**config.mk**
```make
export PLATFORM = ihp-sg13g2
export DESIGN_NAME = reset_sequencer
export DESIGN_NICKNAME = d
export VERILOG_FILES = /design/src/rtl/reset_sequencer.sv
export SDC_FILE = /design/constraint.sdc
export NUM_CORES = 1
export LEC_CHECK = 0
export ABC_AREA = 1
export CORE_UTILIZATION = 40
export DETAILED_ROUTE_END_ITERATION = 6
export DONT_BUFFER_PORTS = 1
export GPL_TIMING_DRIVEN = 0
export SYNTH_ARGS = -nofsm -noshare
export SYNTH_HDL_FRONTEND = slang
export SYNTH_SLANG_ARGS = --single-unit
```
**constraint.sdc**
```tcl
create_clock -name CLK -period 1.1 [get_ports CLK]
set_input_delay 0.055 -clock CLK [delete_from_list [all_inputs] [get_ports CLK]]
set_output_delay 0.055 -clock CLK [all_outputs]
set_load 0.01 [all_outputs]
```
**src/rtl/reset_sequencer.sv**
```systemverilog
// Staged reset release controller: holds all subsystem resets, then releases them one at a
// time, waiting for each stage's ready; faults on a stuck stage and re-sequences on restart.
module reset_sequencer #(
    parameter int unsigned NUM_STAGES     = 4,
    parameter int unsigned HOLD_CYCLES    = 16,
    parameter int unsigned GAP_CYCLES     = 8,
    parameter int unsigned TIMEOUT_CYCLES = 1000
) (
    input  logic                  CLK,
    input  logic                  RESETN,
    input  logic                  DEVICE_INIT_DONE,
    input  logic                  PLL_LOCK,
    input  logic                  SOFT_RST_REQ,
    input  logic [NUM_STAGES-1:0] STAGE_READY,
    output logic [NUM_STAGES-1:0] STAGE_RESETN,
    output logic                  SEQ_DONE,
    output logic                  SEQ_FAULT,
    output logic [2:0]            FAULT_STAGE,
    output logic [2:0]            STATE
);

    localparam int unsigned CntMaxHg = (HOLD_CYCLES > GAP_CYCLES) ? HOLD_CYCLES : GAP_CYCLES;
    localparam int unsigned CntMax   = (CntMaxHg > TIMEOUT_CYCLES) ? CntMaxHg : TIMEOUT_CYCLES;
    localparam int unsigned CntW     = $clog2(CntMax + 1);

    localparam logic [CntW-1:0] HoldLast    = CntW'(HOLD_CYCLES - 1);
    localparam logic [CntW-1:0] GapLast     = CntW'((GAP_CYCLES == 0) ? 0 : GAP_CYCLES - 1);
    localparam logic [CntW-1:0] TimeoutLast =
        CntW'((TIMEOUT_CYCLES == 0) ? 0 : TIMEOUT_CYCLES - 1);
    localparam logic [CntW-1:0] CntOne      = CntW'(1);
    localparam logic [CntW-1:0] CntSat      = {CntW{1'b1}};
    localparam logic [2:0]      LastStage   = 3'(NUM_STAGES - 1);

    typedef enum logic [2:0] {
        StIdle    = 3'd0,
        StHold    = 3'd1,
        StWaitRdy = 3'd2,
        StGap     = 3'd3,
        StRun     = 3'd4,
        StFault   = 3'd5
    } state_e;

    logic                  lock_meta_q;
    logic                  lock_s_q;
    state_e                state_q, state_d;
    logic [CntW-1:0]       cnt_q, cnt_d;
    logic [2:0]            k_q, k_d;
    logic [NUM_STAGES-1:0] stage_resetn_q, stage_resetn_d;
    logic                  seq_done_q, seq_done_d;
    logic                  seq_fault_q, seq_fault_d;
    logic [2:0]            fault_stage_q, fault_stage_d;

    logic                  stage_ready_k;
    logic                  restart;
    logic [CntW-1:0]       cnt_inc;

    // Ready of the stage currently being waited on.
    always_comb begin
        stage_ready_k = 1'b0;
        for (int i = 0; i < int'(NUM_STAGES); i++) begin
            if (k_q == 3'(i)) begin
                stage_ready_k = STAGE_READY[i];
            end
        end
    end

    always_comb begin
        cnt_inc = (cnt_q == CntSat) ? cnt_q : cnt_q + CntOne;
        restart = (state_q != StIdle) && (!lock_s_q || SOFT_RST_REQ);
    end

    always_comb begin
        state_d       = state_q;
        cnt_d         = cnt_q;
        k_d           = k_q;
        fault_stage_d = fault_stage_q;

        if (restart) begin
            state_d = StIdle;
            cnt_d   = '0;
            k_d     = '0;
        end else begin
            case (state_q)
                StIdle: begin
                    if (DEVICE_INIT_DONE && lock_s_q) begin
                        state_d = StHold;
                        cnt_d   = '0;
                    end
                end
                StHold: begin
                    if (cnt_q == HoldLast) begin
                        state_d = StWaitRdy;
                        cnt_d   = '0;
                        k_d     = '0;
                    end else begin
                        cnt_d = cnt_inc;
                    end
                end
                StWaitRdy: begin
                    // Ready is checked before the timeout so it wins on the final cycle.
                    if (stage_ready_k) begin
                        cnt_d = '0;
                        if (k_q == LastStage) begin
                            state_d = StRun;
                        end else if (GAP_CYCLES == 0) begin
                            state_d = StWaitRdy;
                            k_d     = k_q + 3'd1;
                        end else begin
                            state_d = StGap;
                        end
                    end else if ((TIMEOUT_CYCLES != 0) && (cnt_q == TimeoutLast)) begin
                        state_d       = StFault;
                        fault_stage_d = k_q;
                        cnt_d         = '0;
                    end else begin
                        cnt_d = cnt_inc;
                    end
                end
                StGap: begin
                    if (cnt_q == GapLast) begin
                        state_d = StWaitRdy;
                        k_d     = k_q + 3'd1;
                        cnt_d   = '0;
                    end else begin
                        cnt_d = cnt_inc;
                    end
                end
                StRun, StFault: begin
                    cnt_d = '0;
                end
                default: begin
                    state_d = StIdle;
                    cnt_d   = '0;
                    k_d     = '0;
                end
            endcase
        end
    end

    // Outputs are derived from the next state so they change on the same edge as the FSM.
    always_comb begin
        seq_done_d  = (state_d == StRun);
        seq_fault_d = (state_d == StFault);
        for (int i = 0; i < int'(NUM_STAGES); i++) begin
            stage_resetn_d[i] = ((state_d == StWaitRdy) || (state_d == StGap) ||
                                 (state_d == StRun)) && (k_d >= 3'(i));
        end
    end

    always_ff @(posedge CLK) begin
        if (!RESETN) begin
            lock_meta_q    <= 1'b0;
            lock_s_q       <= 1'b0;
            state_q        <= StIdle;
            cnt_q          <= '0;
            k_q            <= '0;
            stage_resetn_q <= '0;
            seq_done_q     <= 1'b0;
            seq_fault_q    <= 1'b0;
            fault_stage_q  <= '0;
        end else begin
            lock_meta_q    <= PLL_LOCK;
            lock_s_q       <= lock_meta_q;
            state_q        <= state_d;
            cnt_q          <= cnt_d;
            k_q            <= k_d;
            stage_resetn_q <= stage_resetn_d;
            seq_done_q     <= seq_done_d;
            seq_fault_q    <= seq_fault_d;
            fault_stage_q  <= fault_stage_d;
        end
    end

    assign STAGE_RESETN = stage_resetn_q;
    assign SEQ_DONE     = seq_done_q;
    assign SEQ_FAULT    = seq_fault_q;
    assign FAULT_STAGE  = fault_stage_q;
    assign STATE        = state_q;

endmodule

```
Word level (Yosys, flattened, before mapping)
Cells that the tools add are included.
{"block": "word_totals", "mem_bits_rw": 0, "output_inout_bits": 12, "romBits": 0, "word_cells": 73, "latchBits": 0, "regBits": 27, "n_memories": 0, "inputBits": 9}
{"block": "classes", "reduce_logical": 16, "n_div": 0, "n_lt_le_gt_ge": 3, "bitwise": 3, "mux": 23, "addsub": 2, "shifts": 0, "n_eq_ne": 17, "multipliers": 0}
{"op": "$mux 10", "n": 6}
{"op": "$pmux 10 s4", "n": 1}
{"op": "$mux 3", "n": 10}
{"op": "$eq 10x10->1 const B", "n": 2}
{"op": "$eq 3x2->1 const B", "n": 6}
{"op": "$pmux 3 s5", "n": 1}
{"op": "$eq 3x3->1 const B", "n": 4}
{"op": "$add 10x1->10 const B", "n": 1}
{"op": "$eq 10x3->1 const B", "n": 1}
{"op": "$eq 10x4->1 const B", "n": 1}
{"op": "$pmux 3 s3", "n": 1}
{"op": "$eq 3x1->1 const B", "n": 2}
{"op": "$ge 3x2->1 const B", "n": 2}
{"op": "$logic_not 3->1", "n": 2}
{"op": "$logic_and 1x1->1", "n": 5}
{"op": "$mux 1", "n": 4}
{"op": "$reduce_and 4->1", "n": 1}
{"op": "$reduce_or 2->1", "n": 2}
{"op": "$reduce_or 4->1", "n": 1}
{"op": "$add 3x1->3 const B", "n": 1}
{"op": "$ge 3x1->1 const B", "n": 1}
{"op": "$logic_or 1x1->1", "n": 3}
{"op": "$not 1->1", "n": 3}
{"op": "$reduce_bool 3->1", "n": 1}
{"op": "2 further kinds", "n": 2}

Longest topological paths before layout
Gate-level depths: netlist (run 1).
{"block": "depth", "ltp_word": 12, "depth_mapped": 12, "mapped_depth_nobuf": 12}

Worst setup path before layout (run 1)
OpenSTA, ideal clock, no wires.
{"block": "synth_timing", "path_type": "register to register", "from": "register cnt_q[0]", "to": "register stage_resetn_q[1] (netlist: STAGE_RESETN[1])", "setup_ns": 0.124, "stages_incl_launch_ff": 9, "arrival_ns": 1.070, "n_path_buf": 0, "period_less_slack_ns": 1.194, "setup_slack_ns": -0.094, "required_time_ns": 0.976, "cell_sequence": "dfrbpq_1 nand3_1 nor2_2 nand2_2 o21ai_1 nand2_1 nor2_2 nand3_1 a21oi_1"}
{"block": "synth_via", "elab_chain_cells": 9, "word_cells_on_any_way": 20, "cone_classes": "order compare: 1; eq/ne: 6; mux: 10; reduce/logical: 3"}
{"item": "start: declaration", "line": "46", "text": "logic [CntW-1:0] cnt_q, cnt_d;"}
{"item": "start signal: assignment", "line": "165", "text": "cnt_q <= cnt_d;"}
{"item": "$eq 10x10->1", "line": "111", "text": "end else if ((TIMEOUT_CYCLES != 0) && (cnt_q == TimeoutLast)) begin"}
{"item": "$mux 3", "line": "111"}
{"item": "$mux 3", "line": "101", "text": "if (stage_ready_k) begin"}
{"item": "$pmux 3 s5", "line": "83", "text": "case (state_q)"}
{"item": "$mux 3", "line": "78", "text": "if (restart) begin"}
{"item": "$eq 3x2->1", "line": "145", "text": "stage_resetn_d[i] = ((state_d == StWaitRdy) || (state_d == StGap) ||"}
{"item": "$logic_or 1x1->1 (2 in series)", "line": "145"}
{"item": "$logic_and 1x1->1 (*)", "line": "146", "text": "(state_d == StRun)) && (k_d >= 3'(i));"}
{"item": "end signal: assignment", "line": "167", "text": "stage_resetn_q <= stage_resetn_d;"}
{"item": "end: declaration", "line": "48", "text": "logic [NUM_STAGES-1:0] stage_resetn_q, stage_resetn_d;"}
Mark *: on every way between the ends. The rest lies on a longest branch, timed or not.
A chain may end at the register's enable or synchronous reset.

Worst setup path in the final report (run 1)
{"block": "layout_timing", "from": "register cnt_q[2]", "to": "register stage_resetn_q[1] (netlist: STAGE_RESETN[1])"}
Same word-level chain as after synthesis.

==> results of run 1 <==
[how the worst max path moves through the flow]
stage / endpoint / slack [ns] / cells past startpoint
floorplan: STAGE_RESETN[1] / -0.05 / 8
global placement: cnt_q[7] / -0.28 / 11
detailed placement: cnt_q[7] / -0.28 / 11
CTS: STAGE_RESETN[1] / -0.13 / 9
global route: STAGE_RESETN[1] / -0.28 / 12
finish: STAGE_RESETN[1] / -0.21 / 12
[registers in the layout (all words and copies together) (netlist names)]
register      flops
STATE             3
STAGE_RESETN      4
FAULT_STAGE       3
lock_s_q          1
lock_meta_q       1
cnt_q            10
SEQ_DONE          1
k_q               3
SEQ_FAULT         1
[worst reg2reg max path, stage delays in order (launching register included)]
cell      delay (ns)
dfrbpq_2        0.19
nand3_1         0.16
nor2_2          0.14
buf_1           0.11
nand2_2         0.08
nand2_1         0.06
nand2_2         0.05
nand2_2         0.03
nand2_2         0.05
nand2_2         0.04
nand3_1         0.11
buf_4           0.11
a21oi_1         0.06
[metal layers]
layer	part of all wire, %	up-vias	routed length (um)	global-route usage, %
Metal1	-	855	-	-
Metal4	3.4	0	196	0
Metal5	0	-	0	0
Metal3	37	40	2140	7.83
Metal2	60	667	3460	16.2
[timing repair]
action	in CTS	in global routing
setup buffers	52	10
hold buffers	2	0
pin swaps	30	20
resized for setup	40	30
hold endpoints to repair	5	0
endpoints found under the setup margin	25	25
[cells by family after synthesis]
family                 after synthesis  share of synthesized area [%]
other                                1                          0.255
buffers and inverters               37                           7.20
AO/OA/AOI/OAI                       32                           10.5
XOR/XNOR                             2                           1.02
flip-flops                          27                           46.5
AND/OR/NAND/NOR                    119                           34.6
[power by group through the flow]
stage               logic [mW]  registers [mW]  clock network (mW)
floorplan               0.0400            1.35                   0
global placement        0.0496            1.35                   0
detailed placement      0.0506            1.35                   0
CTS                     0.0878            1.33               0.431
global route             0.113            1.33               0.470
finish                   0.103            1.33               0.419
[cell usage in the layout, fill, tap and decap left out, drive strengths merged, types with 2 or more instances in the layout]
master,n
dfrbpq,27
nand2b,3
nor2,28
a21oi,20
nor2b,8
dlygate4sd3,2
o21ai,11
nand4,2
and2,2
nand2,50
nand3,18
nor3,6
tiehi,27
inv,38
buf,56
[metrics by stage]
step / util [%] / worst slack, ns
after floorplan: - / -0.0547
after global placement: 45.8 / -0.279
after detailed placement: 45.9 / -0.280
after CTS: 55.5 / -0.129
after global routing: 57.5 / -0.277
final: 57.5 / -0.211
[cell type report]
| cell class | count | area share (%) |
|---|---|---|
| Timing Repair Buffer | 51 | 12.8 |
| Sequential cell | 27 | 35.1 |
| Inverter | 37 | 6.16 |
| Clock inverter | 1 | 0.142 |
| Clock buffer | 7 | 2.27 |
| Multi-Input combinational cell | 153 | 38.4 |
| Tie cell | 27 | 5.11 |
==> metrics.yaml, run 1 <==
layout:
  fill_cells: 378
  finalNonFillerCells: 303
  multi_input_area_sq_mm: 0.00147
  final_nets: 311
  area_delta_synth_final_pct: 34.6
  ff_latch_area_sq_mm: 0.00134
  design_area_sq_mm: 0.00383
  layout-drive-gt1-share_pct: 29.7
  diodes: 0
yosys:
  syn-mean-instance-area_sq_um: 13.1
  ys_warn_count: 1
  synth.area.top_cells: "dfrbpq_1 (46%), nand2_1 (12%), inv_1 (6.7%), nor2_1 (6.1%), a21oi_1 (6.1%)"
  syn-cell-area_sq_mm: 0.00285
  synthTopCellsByCount: "nand2_1 (49), inv_1 (35), dfrbpq_1 (27), nor2_1 (24), a21oi_1 (19)"
  synthesis.instances: 218
  synth_top_cell_by_area: "dfrbpq_1"
  yosysMostFrequentCell: "nand2_1"
  synth_top_flop_cell: "dfrbpq_1"
  ys_seq_area_share_pct: 46.5
  yosys.area.top_type_share_pct: 46.5
  ys_seq_elements: 27
  ys_types: 24
power_and_ir_drop:
  power_mw: 1.86
  internal-power_mw: 1.57
  p_leak_nw: 195
  p_seq_share_pct: 71.8
  ir_drop_mv: 5.65
  powerDensity_mw_per_mm2: 484
  p_switching_uw: 290
  p_sw_share_pct: 15.6
  combPwrFrac_pct: 5.6
  pwr-share-clk_pct: 22.6
run_status:
  status: "finished, violations left"
  failed_checks: "negative setup slack"
sta:
  slew_violations: 0
  worstMarginPinSlew_ns: 0.155
  hold_ws_ns: 0.0408
  finalCritPeriodShare_pct: 119
  drv_fanout: 0
  finalHoldViolations: 0
  setup_viol: 23
  skew_ns: 0.00615
  max_freq_ghz: 0.763
  rsz0062_at_grt: "yes"
  slew_headroom_pct: 93.8
  setup-tns-final_ns: -2.20
  period_minus_slack_ns: 1.31
  fin_ws_ns: -0.211
die:
  taps: 0
  core_area_sq_mm: 0.00667
  dieArea_sq_mm: 0.0142
  dieHeight_um: 119
  num_rows: 21
  initial_core_util_pct: 42.7
  ioPinCount: 21
  chipWidth_um: 119
place:
  placed_area_sq_mm: 0.00306
  globalplace.congestion: 0.468
  placed_cells: 245
  hpwl_um: 3700
  port-buffer-count: 0
global_route:
  antenna_found_initial: 0
  grtUsageTotal_pct: 5.76
  grt_overflow: 0
  grt_pass1_wl_um: 9120
  grt_max_degree: 9
  grt_pass1_vias: 1496
setup_path:
  path_delay_family: "simple AND/OR/NAND/NOR gates"
  arrival_ns: 1.39
  rr_worst_depth: 12
  reg2reg_slack_ns: -0.21
  r2r_end: "STAGE_RESETN[1]"
  crit_chain: "nand3_1, nor2_2, buf_1, nand2_2, nand2_1, nand2_2, nand2_2, nand2_2, nand2_2, nand3_1, buf_4, a21oi_1"
  worstPathMaxFanout: 4
  max_stage_delay_ns: 0.19
  cpMaxStageDelayCell: "dfrbpq_2"
  critPathBufInv: 2
  crit_path_start: "cnt_q[2]"
  reg2reg_from: "cnt_q[2]"
  endpoint_kind: "register"
  crit_top_cell: "nand2_2"
  start_kind: "register"
  crit_type: "register to register"
  crit_required_ns: 1.18
clock_network:
  root_buffer: "buf_4"
  cts_buffer_depth: 2
  cts_buffers: 5
  clkLatencyLatePin_ns: 0.20
  cts_tree: "built"
  cts.htree.levels: 2
  cts.clk_slew.worst_paths_ns: 0.05
  cts_num_sinks: 27
detailed_routing:
  vias: 1562
  drt-vias-per-instance: 5.16
  wl_per_cell_um: 19.1
  antenna_left: 0
  routed_wl_um: 5800
  drc_errors: 0
  drt-initial-drc-count: 67
  first_pass_iters: 4
min_path:
  holdCritStartpoint: "RESETN"
  min_path_type: "primary input to register"
  hold_depth: 3
  holdPathEnd: "k_q[0]"
job:
  drv_cap: 0
(Power assumes the default switching activity.)
==> run 2: changes to the inputs <==
- clock period: 1.1 -> 1.33 ns (I/O delays scaled with it)
==> metrics.yaml, run 2 (synthesized netlist as in run 1, its figures left out) <==
die:
  dieHeight_um: 119  # unchanged
  initial_core_util_pct: 42.7  # unchanged
  dieArea_sq_mm: 0.0142  # unchanged
  chipWidth_um: 119  # unchanged
  num_rows: 21  # unchanged
  taps: 0  # unchanged
  core_area_sq_mm: 0.00667  # unchanged
  ioPinCount: 21  # unchanged
sta:
  period_minus_slack_ns: 1.32  # +0.0104 ns
  rsz0062_at_grt: "yes"
  finalCritPeriodShare_pct: 99.4  # -20 points
  max_freq_ghz: 0.757  # -0.79%
  drv_fanout: 0  # unchanged
  slew_headroom_pct: 92.9  # -0.93 points
  finalHoldViolations: 0  # unchanged
  worstMarginPinSlew_ns: 0.178  # +0.0233 ns
  setup_viol: 0  # -100%
  setup-tns-final_ns: 0  # +2.20 ns
  skew_ns: 0.00753  # +0.00138 ns
  slew_violations: 0  # unchanged
power_and_ir_drop:
  powerDensity_mw_per_mm2: 426  # -12%
  ir_drop_mv: 4.83  # -14%
  p_leak_nw: 209  # +7.1%
detailed_routing:
  drc_errors: 0  # unchanged
  drt-initial-drc-count: 60  # -10%
  antenna_left: 0  # unchanged
  drt-vias-per-instance: 5.26  # +1.9%
  vias: 1482  # -5.1%
  first_pass_iters: 4  # unchanged
  wl_per_cell_um: 18.4  # -3.8%
  routed_wl_um: 5190  # -10%
layout:
  layout_common_cells: "nand2_1 (47), inv_1 (34), tiehi (27), buf_1 (25), nor2_1 (20)"
  largest_reg_flops: 10  # unchanged
  area_delta_synth_final_pct: 22.2
  largest-register: "cnt_q"
  final_nets: 292  # -6.1%
  design_area_sq_mm: 0.00348  # -9.2%
  diodes: 0  # unchanged
  layout-drive-gt1-share_pct: 16.3  # -13 points
  layout_commonest_cell: "nand2_1"
job:
  drv_cap: 0  # unchanged
clock_network:
  cts.htree.levels: 2  # unchanged
  cts_tree: "built"
  clkLatencyLatePin_ns: 0.20  # about the same
  cts.clk_slew.worst_paths_ns: 0.05  # about the same
  cts_num_sinks: 27  # unchanged
  cts_buffers: 5  # unchanged
  cts_buffer_depth: 2  # unchanged
  root_buffer: "buf_4"
global_route:
  grt_max_degree: 9  # unchanged
  antenna_found_initial: 0  # unchanged
  grt_pass1_wl_um: 8110  # -11%
  grt_pass1_vias: 1432  # -4.3%
  grt_overflow: 0  # unchanged
  grtUsageTotal_pct: 5.07  # -0.69 points
setup_path:
  arrival_ns: 1.40  # about the same
  endpoint_kind: "register"
  crit_required_ns: 1.41  # +0.23 ns
  start_kind: "register"
  worstPathMaxFanout: 4  # unchanged
  crit_type: "register to register"
place:
  port-buffer-count: 0  # unchanged
  placed_area_sq_mm: 0.00304  # -0.59%
  globalplace.congestion: 0.510  # +9.0%
  hpwl_um: 3780  # +2.1%
run_status:
  status: "finished clean"
min_path:
  min_path_type: "primary input to register"
-- run 2: cell types whose count changed in the layout (fill, tap and decap cells not counted), moves of 4 or more --
cell,before,now
nor2_1,15,20
nor2_2,13,8
buf_1,38,25
inv_1,27,34
buf_2,7,3
buf_8,5,1
nand2_1,29,47
inv_2,9,3
nand2_2,21,3
-- run 2: power by group --
group	internal [mW]	switching, mW
combinational	0.0215	0.0412
clock	0.142	0.172
sequential	1.10	0.00273
-- run 2: path summary, 6_finish.rpt --
path | start | end | slack, ns | cells after the start
worst max register to register | cnt_q[0] | cnt_q[8] | 0.008 | 9
worst max-delay path | cnt_q[0] | cnt_q[8] | 0.008 | 9
worst min register to register | lock_meta_q | lock_s_q | 0.26 | 2
worst min-delay path | DEVICE_INIT_DONE | cnt_q[0] | 0.07 | 3
-- run 2: area by class of cell --
cell class	count	area, sq um
fill	403	3190
multi-input combinational	153	1370
sequential	27	1340
timing repair buffer	32	279
inverter	37	212
tie	27	196
clock buffer	5	72.6
clock inverter	1	5.44
-- run 2: repair_timing --
action                                 CTS  global route
endpoints found under the hold margin    6             0
gates resized for setup                  8            22
setup endpoints to repair               12            20
pin swaps                                6            16
hold buffers                             2             0
setup buffers                            7            22
-- run 2: critical path: stages (launching register included) --
cell      delay (ns)
dfrbpq_2        0.20
nand3_1         0.16
nor2_2          0.14
buf_1           0.11
nand3_1         0.14
nor3_2          0.15
and2_2          0.15
nand2_2         0.06
nor2_2          0.06
nor3_2          0.03
-- run 2: stage by stage --
step	utilization, %	instances	worst slack (ns)	hold slack, ns	total power [mW]
after floorplan	-	244	0.136	0.146	1.15
after global placement	45.5	244	-0.209	0.149	1.16
after detailed placement	45.6	245	-0.231	0.151	1.16
after CTS	48.6	260	0.00000611	0.0549	1.48
after global routing	52.2	282	-0.108	0.0714	1.53
final	52.2	282	0.00830	0.0654	1.48
-- run 2: layer usage --
layer	routed length [um]	global-route usage (%)	vias up	share of wire, %
Metal4	247	0	0	4.8
Metal3	2380	9.15	47	46
Metal2	2570	11.4	618	49
Metal5	0	0	-	0
Metal1	-	-	817	-
==> run 3: changes to the inputs <==
- ABC_AREA: 1 -> default
==> metrics.yaml, run 3 <==
die:
  num_rows: 21  # unchanged
  core_area_sq_mm: 0.00667  # unchanged
  taps: 0  # unchanged
  dieArea_sq_mm: 0.0142  # -0.13%
  chipWidth_um: 119  # about the same
  dieHeight_um: 119  # about the same
  ioPinCount: 21  # unchanged
  initial_core_util_pct: 42.6  # -0.082 points
setup_path:
  crit_type: "register to register"
  endpoint_kind: "register"
  crit_required_ns: 1.41  # about the same
  path_delay_family: "simple AND/OR/NAND/NOR gates"
  r2r_end: "STAGE_RESETN[0]"
  crit_top_cell: "buf_1"
  reg2reg_from: "cnt_q[2]"
  rr_worst_depth: 8  # -1
  reg2reg_slack_ns: -0.03  # -0.04 ns
  arrival_ns: 1.44  # +0.04 ns
  start_kind: "register"
  crit_chain: "nand3_1, buf_1, or4_1, a221oi_1, o21ai_1, or3_1, buf_1, nand2_1"
  critPathBufInv: 2  # +1
  worstPathMaxFanout: 5  # +1
  max_stage_delay_ns: 0.21  # about the same
  cpMaxStageDelayCell: "or4_1"
clock_network:
  cts_buffer_depth: 2  # unchanged
  cts.clk_slew.worst_paths_ns: 0.05  # about the same
  cts_tree: "built"
  root_buffer: "buf_4"
  cts_buffers: 5  # unchanged
  cts_num_sinks: 27  # unchanged
  clkLatencyLatePin_ns: 0.20  # about the same
  cts.htree.levels: 2  # unchanged
yosys:
  synth_top_flop_cell: "dfrbpq_1"
  synth.area.top_cells: "dfrbpq_1 (47%), o21ai_1 (4.5%), a21oi_1 (4.2%), and2_1 (4.2%), nor2_1 (3.8%)"
  synthTopCellsByCount: "dfrbpq_1 (27), nor2_1 (15), o21ai_1 (14), a21oi_1 (13), and2_1 (13)"
  synthesis.instances: 183  # -16%
  ys_types: 31  # +29%
  yosys.area.top_type_share_pct: 46.6  # +0.091 points
  yosysMostFrequentCell: "dfrbpq_1"
  syn-mean-instance-area_sq_um: 15.5  # +19%
  ys_seq_area_share_pct: 46.6  # +0.091 points
  synth_top_cell_by_area: "dfrbpq_1"
  ys_seq_elements: 27  # unchanged
  ys_warn_count: 1  # unchanged
  syn-cell-area_sq_mm: 0.00284  # -0.19%
power_and_ir_drop:
  p_switching_uw: 209  # -3.3%
  internal-power_mw: 1.27  # +0.14%
  ir_drop_mv: 5.04  # +4.2%
  p_sw_share_pct: 14.2  # -0.44 points
  pwr-share-clk_pct: 21.2  # about the same
  p_leak_nw: 204  # -2.4%
  p_seq_share_pct: 74.8  # +0.2 points
  combPwrFrac_pct: 4.0  # -0.2 points
  powerDensity_mw_per_mm2: 402  # -5.5%
sta:
  skew_ns: 0.00638  # -0.00114 ns
  hold_ws_ns: 0.0501  # -0.0154 ns
  slew_headroom_pct: 91.1  # -1.8 points
  worstMarginPinSlew_ns: 0.223  # +0.0446 ns
  slew_violations: 0  # unchanged
  finalCritPeriodShare_pct: 102  # +2.8 points
  setup_viol: 7  # +7
  fin_ws_ns: -0.0286  # -0.0369 ns
  finalHoldViolations: 0  # unchanged
  drv_fanout: 0  # unchanged
  max_freq_ghz: 0.736  # -2.7%
  rsz0062_at_grt: "yes"
  period_minus_slack_ns: 1.36  # +0.0369 ns
layout:
  area_delta_synth_final_pct: 29.1
  multi_input_area_sq_mm: 0.00151  # +9.8%
  diodes: 0  # unchanged
  finish.utilization_pct: 55.0  # +2.8 points
  finalNonFillerCells: 259  # -8.2%
  largest_reg_flops: 10  # unchanged
  ff_latch_area_sq_mm: 0.00134  # +0.41%
  fill_cells: 388  # -3.7%
  largest-register: "cnt_q"
  layout_common_cells: "buf_1 (31), tiehi (27), dfrbpq_1 (15), nor2_1 (14), o21ai_1 (14)"
  layout_commonest_cell: "buf_1"
  layout-drive-gt1-share_pct: 23.9  # +7.6 points
  final_nets: 269  # -7.9%
detailed_routing:
  routed_wl_um: 5610  # +8.1%
  vias: 1544  # +4.2%
  drt-initial-drc-count: 118  # +97%
  drc_errors: 0  # unchanged
  wl_per_cell_um: 21.7  # +18%
  antenna_left: 0  # unchanged
  first_pass_iters: 4  # unchanged
  drt-vias-per-instance: 5.96  # +13%
run_status:
  status: "finished, violations left"
  failed_checks: "negative setup slack"
place:
  placed_cells: 215  # -12%
  port-buffer-count: 0  # unchanged
  hpwl_um: 3750  # -0.84%
  globalplace.congestion: 0.487  # -4.4%
global_route:
  grt_overflow: 0  # unchanged
  grtUsageTotal_pct: 5.41  # +0.33 points
  grt_pass1_wl_um: 8600  # +6.1%
  grt_pass1_vias: 1482  # +3.5%
  grt_max_degree: 10  # +1
  antenna_found_initial: 0  # unchanged
min_path:
  holdPathEnd: "k_q[1]"
  min_path_type: "primary input to register"
  hold_depth: 2  # -1
  holdCritStartpoint: "RESETN"
job:
  drv_cap: 0  # unchanged
run 3: cell count changes in the layout (fill, tap and decap cells not counted), moves of 7 or more:
cell	before	now
buf_2	3	13
and2_1	0	11
nand2_1	47	11
nand3_1	18	11
a21oi_1	16	6
inv_1	34	10
nor2_2	8	1
run 3: area by class of cell:
cell class | instances | share of cell area [%]
Sequential cell | 27 | 36.7
Inverter | 10 | 1.53
Buffer | 3 | 0.643
Multi-Input combinational cell | 138 | 41.1
Clock inverter | 1 | 0.148
Tie cell | 27 | 5.34
Timing Repair Buffer | 48 | 12.6
Clock buffer | 5 | 1.98
run 3: cell families after synthesis:
group                  synth area share, %
AND/OR/NAND/NOR                       32.1
AO/OA/AOI/OAI                         13.6
buffers and inverters                 4.34
other                                0.255
multiplexers                          3.19
flip-flops                            46.6
run 3: through the flow:
step | power, mW | instance area, sq um | TNS, ns | worst slack, ns
floorplan | 1.15 | 3030 | 0 | 0.00714
global placement | 1.16 | 3030 | -2.49 | -0.208
detailed placement | 1.16 | 3070 | -5.68 | -0.368
CTS | 1.49 | 3440 | -0.00494 | -0.00324
global route | 1.53 | 3670 | -0.881 | -0.0937
finish | 1.47 | 3670 | -0.0995 | -0.0286
run 3: timing repair:
action | in CTS | in global routing
hold buffers | 2 | 0
hold endpoints to repair | 5 | 0
resized for setup | 30 | 24
setup endpoints to repair | 23 | 22
pin swaps | 14 | 27
setup buffers | 22 | 20
run 3: worst max-delay path by stage:
stage             start         endpoint  cells after the start
2_1_floorplan    k_q[1]         cnt_q[7]                      7
3_3_place_gp     k_q[0]         cnt_q[7]                      6
3_5_place_dp     k_q[1]         cnt_q[8]                      8
4_1_cts          k_q[1]         cnt_q[8]                      8
5_1_grt          k_q[1]         cnt_q[8]                      7
6_report       cnt_q[2]  STAGE_RESETN[0]                      8
run 3: power groups by stage:
| stage | clock network [mW] | registers [mW] | logic [mW] |
|---|---|---|---|
| 2_1_floorplan | 0 | 1.12 | 0.0334 |
| 3_3_place_gp | 0 | 1.12 | 0.0401 |
| 3_5_place_dp | 0 | 1.12 | 0.0414 |
| 4_1_cts | 0.330 | 1.10 | 0.0536 |
| 5_1_grt | 0.362 | 1.10 | 0.0661 |
| 6_report | 0.312 | 1.10 | 0.0591 |
run 3: per-layer routing:
layer	wire (um)	part of all wire (%)	GRT usage, %	up-vias
Metal1	-	-	-	799
Metal4	230	4.1	0	8
Metal2	2860	51	13.4	691
Metal5	66	1.2	0	-
Metal3	2460	44	8.77	46
